### config.mk
export PLATFORM = ihp-sg13g2
export DESIGN_NAME = btn_event_conditioner_flat
export DESIGN_NICKNAME = d
export VERILOG_FILES = /design/src/rtl/btn_event_conditioner_if.sv /design/src/rtl/btn_event_conditioner.sv /design/src/flat_wrapper.sv
export SDC_FILE = /design/constraint.sdc
export NUM_CORES = 1
export LEC_CHECK = 0
export BUFFER_PORTS_ARGS = -buffer_cell sg13g2_buf_1
export CORE_UTILIZATION = 40
export CTS_CLUSTER_DIAMETER = 120
export DETAILED_ROUTE_END_ITERATION = 7
export GPL_ROUTABILITY_DRIVEN = 0
export HOLD_SLACK_MARGIN = 0.12
export PLACE_DENSITY = 0.6
export SLEW_MARGIN = 20
export SYNTH_ARGS = -nofsm -noshare
export SYNTH_HDL_FRONTEND = slang
export SYNTH_SLANG_ARGS = --single-unit
### constraint.sdc
create_clock -name clk -period 2.5 [get_ports clk]
set_clock_uncertainty 0.05 [all_clocks]
set_input_delay 0.5 -clock clk [delete_from_list [all_inputs] [get_ports clk]]
set_output_delay 0.5 -clock clk [all_outputs]
set_load 0.1 [all_outputs]
### src/rtl/btn_event_conditioner_if.sv
`default_nettype none
// ============================================================================
// btn_event_conditioner_if : press-event valid/ready handshake bundle
// Revision: 1.0
// ============================================================================
interface btn_event_conditioner_if #(
    parameter int IDX_W = 2
);
    logic             press_valid;
    logic [IDX_W-1:0] press_idx;
    logic             press_ready;

    modport master (output press_valid, output press_idx, input press_ready);
    modport slave  (input press_valid, input press_idx, output press_ready);
endinterface
`default_nettype wire

### src/rtl/btn_event_conditioner.sv
`default_nettype none
// ============================================================================
// btn_event_conditioner : sync + debounce + edge-detect buttons, queue presses
// Optional macro AUTO_REPEAT_EN adds hold-to-repeat presses. Revision: 1.0
// ============================================================================
module btn_event_conditioner #(
    parameter int NUM_BTNS        = 4,
    parameter int DEBOUNCE_CYCLES = 250000,
    parameter int REPEAT_DELAY    = 12500000,
    parameter int REPEAT_PERIOD   = 5000000
) (
    input  wire logic                clk,
    input  wire logic                rst,
    input  wire logic                ena,
    input  wire logic [NUM_BTNS-1:0] btn_raw,
    output logic      [NUM_BTNS-1:0] btn_level,
    btn_event_conditioner_if.master  evt,
    output logic      [7:0]          drop_cnt
);
    localparam int IDX_W = (NUM_BTNS > 1) ? $clog2(NUM_BTNS) : 1;
    localparam int CNT_W = $clog2(DEBOUNCE_CYCLES);
    localparam logic [CNT_W-1:0] CNT_MAX = CNT_W'(DEBOUNCE_CYCLES - 1);

    logic [NUM_BTNS-1:0] r_sync1;
    logic [NUM_BTNS-1:0] r_sync2;
    logic [NUM_BTNS-1:0] r_level;
    logic [NUM_BTNS-1:0] r_pend;
    logic                r_valid;
    logic [IDX_W-1:0]    r_idx;
    logic [7:0]          r_drop;

    logic [NUM_BTNS-1:0] w_flip;
    logic [NUM_BTNS-1:0] w_rise;
    logic [NUM_BTNS-1:0] w_repeat;
    logic [NUM_BTNS-1:0] w_accept;
    logic [NUM_BTNS-1:0] w_clr;
    logic [NUM_BTNS-1:0] w_drop;
    logic [IDX_W-1:0]    w_pick;
    logic                w_any;
    logic                w_load;
    logic [3:0]          w_drop_n;
    logic [8:0]          w_drop_sum;

    // Synchroniser and debounced level register
    always_ff @(posedge clk) begin
        if (rst) begin
            r_sync1 <= '0;
            r_sync2 <= '0;
            r_level <= '0;
        end else begin
            r_sync1 <= btn_raw;
            r_sync2 <= r_sync1;
            r_level <= r_level ^ w_flip;
        end
    end

    for (genvar g = 0; g < NUM_BTNS; g++) begin : g_chan
        logic [CNT_W-1:0] r_cnt;
        logic             w_mismatch;

        assign w_mismatch = r_sync2[g] ^ r_level[g];
        assign w_flip[g]  = w_mismatch && (r_cnt == CNT_MAX);
        assign w_rise[g]  = w_flip[g] & r_sync2[g];

        always_ff @(posedge clk) begin
            if (rst || !w_mismatch || w_flip[g]) begin
                r_cnt <= '0;
            end else begin
                r_cnt <= r_cnt + 1'b1;
            end
        end
    end

`ifdef AUTO_REPEAT_EN
    localparam int HOLD_MAXV = (REPEAT_DELAY > REPEAT_PERIOD) ? REPEAT_DELAY : REPEAT_PERIOD;
    localparam int HOLD_W    = $clog2(HOLD_MAXV + 1);
    localparam logic [HOLD_W-1:0] DLY_MAX = HOLD_W'(REPEAT_DELAY - 1);
    localparam logic [HOLD_W-1:0] PER_MAX = HOLD_W'(REPEAT_PERIOD - 1);

    for (genvar g = 0; g < NUM_BTNS; g++) begin : g_repeat
        logic [HOLD_W-1:0] r_hold;
        logic              r_rep;

        // First repeat after the initial delay, then at the shorter period
        assign w_repeat[g] = r_level[g] && (r_hold == (r_rep ? PER_MAX : DLY_MAX));

        always_ff @(posedge clk) begin
            if (rst || !r_level[g]) begin
                r_hold <= '0;
                r_rep  <= 1'b0;
            end else if (w_repeat[g]) begin
                r_hold <= '0;
                r_rep  <= 1'b1;
            end else begin
                r_hold <= r_hold + 1'b1;
            end
        end
    end
`else
    assign w_repeat = '0;
`endif

    // Lowest pending channel wins the output slot
    always_comb begin
        w_any  = |r_pend;
        w_pick = '0;
        for (int i = NUM_BTNS - 1; i >= 0; i--) begin
            if (r_pend[i]) begin
                w_pick = IDX_W'(i);
            end
        end
    end

    assign w_load   = !r_valid || evt.press_ready;
    assign w_clr    = (w_load && w_any) ? (NUM_BTNS'(1) << w_pick) : '0;
    assign w_accept = (w_rise | w_repeat) & {NUM_BTNS{ena}};
    assign w_drop   = w_accept & r_pend & ~w_clr;

    always_comb begin
        w_drop_n = '0;
        for (int i = 0; i < NUM_BTNS; i++) begin
            w_drop_n = w_drop_n + {3'b000, w_drop[i]};
        end
        w_drop_sum = {1'b0, r_drop} + {5'b00000, w_drop_n};
    end

    always_ff @(posedge clk) begin
        if (rst) begin
            r_pend  <= '0;
            r_valid <= 1'b0;
            r_idx   <= '0;
            r_drop  <= '0;
        end else begin
            // A new press on the channel being drained sets it again
            r_pend <= (r_pend & ~w_clr) | w_accept;
            if (w_load) begin
                r_valid <= w_any;
                if (w_any) begin
                    r_idx <= w_pick;
                end
            end
            r_drop <= w_drop_sum[8] ? 8'hFF : w_drop_sum[7:0];
        end
    end

    assign btn_level       = r_level;
    assign evt.press_valid = r_valid;
    assign evt.press_idx   = r_idx;
    assign drop_cnt        = r_drop;
endmodule
`default_nettype wire

### src/flat_wrapper.sv
// flat-port wrapper written by rule: the top's interface ports become plain ports
module btn_event_conditioner_flat 
#(
    parameter int NUM_BTNS        = 4,
    parameter int DEBOUNCE_CYCLES = 250000,
    parameter int REPEAT_DELAY    = 12500000,
    parameter int REPEAT_PERIOD   = 5000000
)
  (clk, rst, ena, btn_raw, btn_level, drop_cnt, evt_press_valid, evt_press_idx, evt_press_ready);
  btn_event_conditioner_if #(.IDX_W(2)) evt_i ();
  input  wire logic clk;
  input  wire logic rst;
  input  wire logic ena;
  input  wire logic [NUM_BTNS-1:0] btn_raw;
  output logic      [NUM_BTNS-1:0] btn_level;
  output logic      [7:0] drop_cnt;
  output wire logic [$bits(evt_i.press_valid)-1:0] evt_press_valid;
  output wire logic [$bits(evt_i.press_idx)-1:0] evt_press_idx;
  input wire logic [$bits(evt_i.press_ready)-1:0] evt_press_ready;
  assign evt_press_valid = evt_i.press_valid;
  assign evt_press_idx = evt_i.press_idx;
  assign evt_i.press_ready = evt_press_ready;
  btn_event_conditioner #(.NUM_BTNS(NUM_BTNS), .DEBOUNCE_CYCLES(DEBOUNCE_CYCLES), .REPEAT_DELAY(REPEAT_DELAY), .REPEAT_PERIOD(REPEAT_PERIOD)) u_core (.clk(clk), .rst(rst), .ena(ena), .btn_raw(btn_raw), .btn_level(btn_level), .evt(evt_i), .drop_cnt(drop_cnt));
endmodule
==> results.toml, run 1 <==
[grt]
antenna_found_initial = 0
grt_pass1_vias = 3497
grtUsageTotal_pct = 5.223
grt_pass1_wl_um = 20430
grt_max_degree = 17
grt_overflow = 0

[run]
cap_violations = 0

[route]
dr.pass1.iters = 4
drt-total-wl_um = 12030
vias = 3344
antenna_left = 0
drc_errors = 0
wl_per_cell_um = 18.97
drt_iter0_markers = 159
viasPerCell = 5.274

[pwr]
total_power_mw = 3.655
combPwrFrac_pct = 1.1
switching_share_pct = 14.21
power_frac_seq_pct = 58.9
p_int_mw = 3.135
vdd_ir_drop_max_uv = 7225
powerDensity_nw_per_um2 = 348.7
p_sw_uw = 519.3
p_leak_nw = 761.9
clkPwrFrac_pct = 39.9

[critical_path]
timing.rr.start = "u_core.g_chan[1].r_cnt[12]$_SDFF_PP0_"
cp.required_ns = 2.63
critical_path.max_fanout = 7
critPathSlowestCell = "nor4_2"
cp-startpoint = "u_core.g_chan[1].r_cnt[12]$_SDFF_PP0_"
slowest_delay_ns = 0.36
worstSetupPathType = "flip-flop to flip-flop"
cp-end-kind = "flip-flop"
r2r_slack_ns = 0.55
cp_cell_sequence = "nor2b_1 -> nand4_1 -> nor4_2 -> nand2_2 -> a21oi_1 -> a22oi_1 -> a21oi_2 -> and4_1 -> nor3_2"
setup.worst_path.start_class = "flip-flop"
arrival_ns = 2.08

[status]
status = "finished with violations"
violations = "fanout limit"

[sta]
maxSlewHeadroom_pct = 82.57
tightest_slew_ns = 0.4370
min_period_over_period_pct = 77.87
hold_violations = 0
rsz0062_at_grt = "false"
setup-violations-final = 0
drv_fanout = 1
maxSlewViolCount = 0
setup_tns_ns = 0
fin_crit_ns = 1.947
fmax_mhz = 513.7

[floorplan]
nWellTaps = 0
fp-row-count = 39
die-area_um2 = 34120
die_w_um = 184.7
ioPinCount = 23
die-height_um = 184.7
core_um2 = 22010
initial_core_util_pct = 40.74

[clock_network]
insertion_delay_ns = 0.30
clkSinkCount = 99
numCtsBuffers = 17
cts_root_buf = "buf_8"
htreeDepth = 4
cts_setup_buffers = 0
cts_resized = 0
clk_pin_slew_worst_paths_ns = 0.03
cts_tree = "done"
cts_hold_buf = 0
clock_path_buffers = 2

[final_layout]
nets = 631
antennaDiodeCount = 0
fill_cells = 1280
area_delta_synth_final_pct = 16.94
final_util_pct = 47.64
drive_above_1_share_pct = 4.890

[place]
dp_hpwl_um = 9114
port_buffers = 22

[hold_path]
worstHoldStart = "u_core.r_sync1[0]$_SDFF_PP0_"
hold_class = "flip-flop to flip-flop"

[yosys]
postSynthCellCount = 497
ys_warn_count = 1
ys_ff_latch = 99
ys_types = 38
ys_seq_area_share_pct = 54.10
syn_area_um2 = 8965
ys.flop_type = "dfrbpq_1"
avgSynthCellArea_um2 = 18.04
==> worst paths after layout <==
check | end | cells after the start
setup / recovery | u_core.drop_cnt[6]$_SDFF_PP0_ | 9
hold / removal | u_core.r_sync2[0]$_SDFF_PP0_ | 1
setup reg to reg | u_core.drop_cnt[6]$_SDFF_PP0_ | 9
hold reg to reg | u_core.r_sync2[0]$_SDFF_PP0_ | 1
==> power groups by stage <==
stage	registers (mW)	clock network, mW	logic [mW]
final	2.15	1.46	0.0413
after global routing	2.15	1.56	0.0483
after CTS	2.15	1.50	0.0399
after detailed placement	2.17	0	0.0398
after global placement	2.17	0	0.0396
after floorplan	2.17	0	0.0334
==> worst max-delay path: cells and delay by family, from the launching register on <==
family          cells  cell delay, ns
simple gates        6            1.10
compound gates      3            0.46
flops               1            0.21
==> cells in the final DEF (no fill, tap or decap), types with 2 or more instances in the layout <==
master    instances
a21o_1            2
a21oi_1          14
a221oi_1          3
and2_1            7
and3_1            6
and3_2            2
and4_1           10
buf_1            34
buf_16           16
dfrbpq_1         99
inv_1            27
mux2_1            2
nand2_1          34
nand2_2           2
nand2b_1         10
nand3_1          17
nand3b_1          4
nand4_1          13
nor2_1           85
nor2b_1          21
nor3_1            3
nor3_2            3
nor4_1            8
nor4_2            3
o21ai_1          12
or2_1             3
or3_1             3
or4_1             5
tiehi            99
xnor2_1          45
xor2_1           36
==> routing by layer <==
metal / up-vias / global-route usage, % / wire [um]
Metal1: 1888 / - / -
Metal5: - / 0 / 3
Metal3: 23 / 8.107 / 5059
Metal4: 2 / 0 / 135
Metal2: 1431 / 13.33 / 6826
==> final cells by class <==
type,count,area [um2],area share [%]
clock buffer,17,749.3,7.148
inverter,14,76.20,0.7269
timing repair buffer,34,246.8,2.354
sequential,99,4850,46.26
tie,99,718.5,6.854
clock inverter,13,70.76,0.6750
multi-input combinational,358,3772,35.98
==> cells by family (layout without fill, tap and decap cells) <==
group | count (synthesis) | in the layout | synth area share, %
compound gates | 33 | 33 | 3.683
xor+xnor | 81 | 81 | 13.11
buf+inv | 39 | 78 | 3.744
mux | 2 | 2 | 0.4048
simple gates | 242 | 242 | 24.87
other cells | 1 | 99 | 0.08096
flops | 99 | 99 | 54.10
==> Yosys cell counts (2+ instances only) <==
cell type / number / area [um2]
nand3_1: 17 / 154.2
xor2_1: 36 / 522.5
nor2_1: 85 / 616.9
and2_1: 7 / 63.50
a221oi_1: 3 / 43.55
buf_2: 5 / 45.36
nor4_1: 8 / 87.09
or3_1: 3 / 38.10
inv_1: 14 / 76.20
dfrbpq_1: 99 / 4850
buf_4: 5 / 72.58
mux2_1: 2 / 36.29
and3_1: 6 / 76.20
or4_1: 5 / 72.58
nand4_1: 13 / 141.5
xnor2_1: 45 / 653.2
a21oi_1: 14 / 127.0
nand2b_1: 10 / 90.72
and3_2: 2 / 25.40
nor3_2: 3 / 48.99
nor4_2: 3 / 65.32
or2_1: 3 / 27.22
nand2_2: 2 / 21.77
nand2_1: 34 / 246.8
o21ai_1: 12 / 108.9
a21o_1: 2 / 25.40
nor3_1: 3 / 27.22
nand3b_1: 4 / 50.80
nor2b_1: 21 / 190.5
buf_1: 13 / 94.35
and4_1: 10 / 145.2
buf_8: 2 / 47.17
==> sequential cells by signal, indices dropped and copies added, names as in the netlist <==
name / cells
u_core.btn_level: 4
u_core.drop_cnt: 8
u_core.evt.press_idx: 2
u_core.evt.press_valid: 1
u_core.g_chan.r_cnt: 72
u_core.r_pend: 4
u_core.r_sync1: 4
u_core.r_sync2: 4
==> per-stage QoR <==
step           hold WS (ns)  instance area [um2]  instances  setup WS (ns)
2_1_floorplan        0.1964                 9676        595         0.5197
3_3_place_gp         0.1981                 9663        604         0.3998
3_5_place_dp         0.1992                 9663        604         0.2898
4_1_cts              0.1952                10480        634         0.5423
5_1_grt              0.1883                10480        634         0.3989
6_report             0.2031                10480        634         0.5534
No activity file was read; power rests on OpenSTA's default activity.
==> run 2: changes to the inputs <==
- PLACE_DENSITY: 0.6 -> 0.63
- clock period: 2.5 -> 1.7 ns (I/O delays scaled with it)
==> run 2 against run 1 <==
Highest routed layer is now Metal4. Sequential power increased by 47%. The run ends with fanout limit, setup timing unresolved. Fmax is 13% higher. Critical path type unchanged. Core utilization is 4.3 points higher. Clock power is 48% higher. Count of clock-buffer cells in the layout grew 2. Setup slack worse by 0.58 ns. Non-clock buffer count increased by 112. Final cell count is 18% higher. Total power rose by 48%. Design area up 9.0%.
==> results.toml, run 2 (synthesis gave the netlist of run 1 again) <==
[pwr]
clkPwrFrac_pct = 40.0
powerDensity_nw_per_um2 = 472.2
switching_share_pct = 14.19
vdd_ir_drop_max_uv = 9513
p_sw_uw = 765.4
combPwrFrac_pct = 1.3
p_int_mw = 4.629
p_leak_nw = 711.8
power_frac_seq_pct = 58.7

[critical_path]
cp.required_ns = 1.82
critical_path.max_fanout = 6
cp-startpoint = "u_core.g_chan[0].r_cnt[8]$_SDFF_PP0_"
worstSetupPathType = "flip-flop to flip-flop"
cp_cell_sequence = "nor4_2 -> nand4_1 -> or4_1 -> buf_2 -> a21oi_1 -> a22oi_1 -> a21oi_2 -> buf_1 -> and4_1 -> nor3_2"
reg2reg_depth = 10
setup.worst_path.start_class = "flip-flop"
cp-end-kind = "flip-flop"
critPathSlowestCell = "or4_1"
timing.rr.start = "u_core.g_chan[0].r_cnt[8]$_SDFF_PP0_"
reg2reg_to = "u_core.drop_cnt[6]$_SDFF_PP0_"
arrival_ns = 1.85
cp-endpoint = "u_core.drop_cnt[6]$_SDFF_PP0_"
slowest_delay_ns = 0.30
r2r_slack_ns = -0.03

[route]
drt_iter0_markers = 118
drc_errors = 0
viasPerCell = 5.048
dr.pass1.iters = 4
drt-total-wl_um = 13430
antenna_left = 0
wl_per_cell_um = 17.95
vias = 3776

[clock_network]
numCtsBuffers = 17
clkSinkCount = 99
clk_pin_slew_worst_paths_ns = 0.03
htreeDepth = 4
insertion_delay_ns = 0.30
cts_root_buf = "buf_8"
clock_path_buffers = 2
cts_tree = "done"

[final_layout]
fill_cells = 1248
final_common_cell = "buf_1"
layout_common_cells = "buf_1 (130), tiehi (99), dfrbpq_1 (93), nor2_1 (81), xnor2_1 (45)"
antennaDiodeCount = 0
area_delta_synth_final_pct = 27.46
regMostFlops = "u_core.g_chan.r_cnt"
ff_latch_area_um2 = 4861
final_cells = 748
largest_register_ffs = 72
drive_above_1_share_pct = 9.225
nets = 743
multiInputGateArea_um2 = 3830

[hold_path]
hold_class = "primary input to flip-flop"

[place]
place_inst = 695
port_buffers = 22
dp_hpwl_um = 10170
dp_slack_ns = -0.2134

[grt]
use_metal4_pct = 0
grtUsageTotal_pct = 5.570
globalRoutemetal3Util_pct = 8.486
grt_pass1_wl_um = 22160
use_metal2_pct = 14.42
grt_overflow = 0
grt_pass1_vias = 3911
antenna_found_initial = 0
grt.busiest_layer = "Metal2"
grt_max_degree = 17

[sta]
setup_tns_ns = -0.03891
maxSlewHeadroom_pct = 82.02
setup-violations-final = 3
tightest_slew_ns = 0.4509
rsz0062_at_grt = "true"
fmax_mhz = 579.3
min_period_over_period_pct = 101.5
maxSlewViolCount = 0
fin_ws_ns = -0.02627
fin_crit_ns = 1.726
hold_violations = 0
drv_fanout = 1

[floorplan]
initial_core_util_pct = 40.74
die-height_um = 184.7
fp-row-count = 39
ioPinCount = 23
die-area_um2 = 34120
die_w_um = 184.7
core_um2 = 22010
nWellTaps = 0

[run]
cap_violations = 0

[status]
violations = "fanout limit, setup timing"
status = "finished with violations"
run 2: changes by cell type in the layout (fill, tap and decap cells not counted), sizes merged:
cell / change
buf: +112
dlygate4sd3: +2
run 2: layer usage:
metal   vias to the layer above  share of wire (%)  routed length [um]
Metal4                        0               0.86                 116
Metal1                     2114                  -                   -
Metal5                        -                  0                   0
Metal2                     1625                 57                7591
Metal3                       37                 43                5719
run 2: repair_timing:
item                                    CTS  global route
hold endpoints to repair                  2             0
gates cloned                              0             0
gates resized for setup                   1            22
endpoints found under the setup margin    8            20
pin swaps                                 6            21
setup buffers                             5            15
hold buffers                              2             0
run 2: how the worst min path moves through the flow:
| stage | end | depth (start not counted) | slack (ns) | from |
|---|---|---|---|---|
| after floorplan | u_core.r_sync2[0]$_SDFF_PP0_ | 1 | 0.20 | u_core.r_sync1[0]$_SDFF_PP0_ |
| after global placement | u_core.r_sync2[0]$_SDFF_PP0_ | 1 | 0.20 | u_core.r_sync1[0]$_SDFF_PP0_ |
| after detailed placement | u_core.r_sync2[3]$_SDFF_PP0_ | 1 | 0.20 | u_core.r_sync1[3]$_SDFF_PP0_ |
| after CTS | u_core.r_sync1[2]$_SDFF_PP0_ | 2 | 0.13 | btn_raw[2] |
| after global routing | u_core.r_sync1[0]$_SDFF_PP0_ | 2 | 0.12 | btn_raw[0] |
| final | u_core.r_sync1[2]$_SDFF_PP0_ | 2 | 0.13 | btn_raw[2] |
run 2: layout make-up:
type	instances	share of cell area (%)
tie	99	6.288
clock buffer	19	6.685
timing repair buffer	146	9.686
sequential	99	42.54
clock inverter	13	0.6192
multi-input combinational	358	33.52
inverter	14	0.6669
run 2: power by group through the flow:
stage	Sequential (mW)	Combinational (mW)	Clock, mW
detailed placement	3.20	0.0634	0
floorplan	3.20	0.0491	0
global route	3.17	0.0799	2.31
global placement	3.20	0.0620	0
finish	3.17	0.0690	2.16
CTS	3.17	0.0663	2.21
run 2: per-stage QoR:
step           power (mW)  hold slack [ns]  cell area [um2]  utilization, %
3_3_place_gp        3.259           0.1979            10350           47.03
4_1_cts             5.439           0.1286            11260           51.18
2_1_floorplan       3.246           0.1964             9685               -
5_1_grt             5.556           0.1229            11430           51.93
6_report            5.395           0.1321            11430           51.93
3_5_place_dp        3.260           0.2000            10350           47.03
run 2: critical path: cells and delay by family, from the launching register on:
kind            cells  cell delay, ns
flops               1            0.19
simple gates        5            0.82
buf+inv             2            0.22
compound gates      3            0.33
==> run 3: changes to the inputs <==
- CORE_UTILIZATION: 40 -> 53
- PLACE_DENSITY: 0.63 -> 0.79
==> run 3 against run 2 <==
The run still ends with fanout limit, setup timing unresolved. Highest routed layer unchanged. Sequential cell count is the same. Final cell count shrank 2.5%. Wire length shrank 1.1%. Largest power group unchanged. Critical path depth grew 1. Combinational power grew 5.4%.
==> results.toml, run 3 (synthesis gave the netlist of run 1 again) <==
[route]
routed-wl-metal3_um = 5025
viasPerCell = 5.133
antenna_left = 0
dr.pass1.iters = 4
vias = 3742
wl_metal2_um = 7866
drt_iter0_markers = 161
wl_per_cell_um = 18.21
drc_errors = 0
drt-total-wl_um = 13280
dr_wl_metal4_um = 385

[clock_network]
clock_path_buffers = 2
cts_root_buf = "buf_4"
insertion_delay_ns = 0.34
htreeDepth = 4
cts_tree = "done"
clk_pin_slew_worst_paths_ns = 0.04
numCtsBuffers = 17
clkSinkCount = 99

[place]
port_buffers = 22
dp_hpwl_um = 10010
dp_slack_ns = -0.1918

[final_layout]
antennaDiodeCount = 0
regMostFlops = "u_core.g_chan.r_cnt"
nets = 726
area_delta_synth_final_pct = 22.28
final_common_cell = "buf_1"
largest_register_ffs = 72
fill_cells = 782
layout_common_cells = "buf_1 (115), tiehi (99), dfrbpq_1 (88), nor2_1 (82), xnor2_1 (45)"
drive_above_1_share_pct = 8.916

[critical_path]
critical_path.max_fanout = 6
cp.required_ns = 1.86
crit_family = "simple AND/OR/NAND/NOR gates"
critPathSlowestCell = "or4_1"
cp_cell_sequence = "nor4_2 -> nand4_1 -> buf_2 -> or4_1 -> buf_2 -> buf_2 -> a21o_1 -> a221oi_1 -> o21ai_1 -> xor2_1 -> o21ai_1"
cp-end-kind = "flip-flop"
arrival_ns = 1.89
slowest_delay_ns = 0.25
worstSetupPathType = "flip-flop to flip-flop"
setup.worst_path.start_class = "flip-flop"
crit_top_cell = "buf_2"
crit_buf_inv = 3

[pwr]
p_leak_nw = 413.4
vdd_ir_drop_max_uv = 10990
powerDensity_nw_per_um2 = 415.6

[grt]
grtUsageTotal_pct = 7.082
grt_overflow = 0
grt_pass1_vias = 3882
grt_pass1_wl_um = 22370
antenna_found_initial = 0
grt_max_degree = 17

[floorplan]
fp-row-count = 34
core_um2 = 16660
ioPinCount = 23
die_w_um = 165.1
die-height_um = 165.1
nWellTaps = 0
initial_core_util_pct = 53.82
die-area_um2 = 27240

[sta]
tightest_slew_ns = 0.4380
fin_ws_ns = -0.03223
fmax_mhz = 577.3
min_period_over_period_pct = 101.9
maxSlewViolCount = 0
setup-violations-final = 3
drv_fanout = 1
fin_crit_ns = 1.732
rsz0062_at_grt = "true"
setup_tns_ns = -0.08182
maxSlewHeadroom_pct = 82.53
hold_violations = 0
whs_ns = 0.2115

[status]
violations = "fanout limit, setup timing"
status = "finished with violations"

[run]
cap_violations = 0

[hold_path]
hold_class = "flip-flop to flip-flop"
[run 3: cell count changes in the layout (fill, tap and decap cells not counted), moves of 3 or more]
cell	delta
buf_1	-15
buf_16	-16
buf_2	-9
buf_4	+3
buf_8	+16
dfrbpq_1	-5
dfrbpq_2	+5
[run 3: timing repair]
| action | CTS | global route |
|---|---|---|
| setup endpoints to repair | 11 | 19 |
| gates resized for setup | 11 | 14 |
| hold buffers | 4 | 0 |
| endpoints found under the hold margin | 4 | 0 |
| pin swaps | 15 | 16 |
| setup buffers | 7 | 10 |
[run 3: per-stage QoR]
stage,util [%],cells,total power [mW],area [um2]
final,65.82,729,4.556,10960
after detailed placement,61.46,679,3.260,10240
after CTS,65.26,720,4.590,10870
after global placement,61.46,679,3.259,10240
after floorplan,-,595,3.246,9685
after global routing,65.82,729,4.690,10960
[run 3: layout make-up]
type / count / area [um2] / area share, %
Clock buffer: 17 / 391.9 / 3.575
Sequential cell: 99 / 4870 / 44.42
Clock inverter: 13 / 70.76 / 0.6455
Tie cell: 99 / 718.5 / 6.554
Timing Repair Buffer: 129 / 1016 / 9.268
Multi-Input combinational cell: 358 / 3819 / 34.84
Inverter: 14 / 76.20 / 0.6951
[run 3: final timing paths]
| check | startpoint | endpoint | slack, ns | depth (start not counted) |
|---|---|---|---|---|
| min reg2reg | u_core.r_sync1[2]$_SDFF_PP0_ | u_core.r_sync2[2]$_SDFF_PP0_ | 0.21 | 1 |
| max reg2reg | u_core.g_chan[0].r_cnt[4]$_SDFF_PP0_ | u_core.drop_cnt[1]$_SDFF_PP0_ | -0.03 | 11 |
| min | u_core.r_sync1[2]$_SDFF_PP0_ | u_core.r_sync2[2]$_SDFF_PP0_ | 0.21 | 1 |
| max | u_core.g_chan[0].r_cnt[4]$_SDFF_PP0_ | u_core.drop_cnt[1]$_SDFF_PP0_ | -0.03 | 11 |
[run 3: metal layers]
layer / vias to the layer above / part of all wire (%) / track usage, %
Metal1: 2082 / - / -
Metal2: 1592 / 59 / 19.78
Metal3: 68 / 38 / 9.655
Metal4: 0 / 2.9 / 0.05075
Metal5: - / 0 / 0
[run 3: power by group]
part / internal (mW) / total, mW / switching [mW]
Sequential: 3.16 / 3.16 / 0.00323
Combinational: 0.0222 / 0.0727 / 0.0505
Clock: 0.733 / 1.32 / 0.588
Total: 3.91 / 4.56 / 0.641
[run 3: worst register-to-register path: cells and delay by family, from the launching register on]
kind                      cells  stage delay, ns
buffers and inverters         3            0.32
and+or+nand+nor               3            0.52
DFF                           1            0.19
xor gates and xnor gates      1            0.11
AOI/OAI and AO/OA             4            0.43
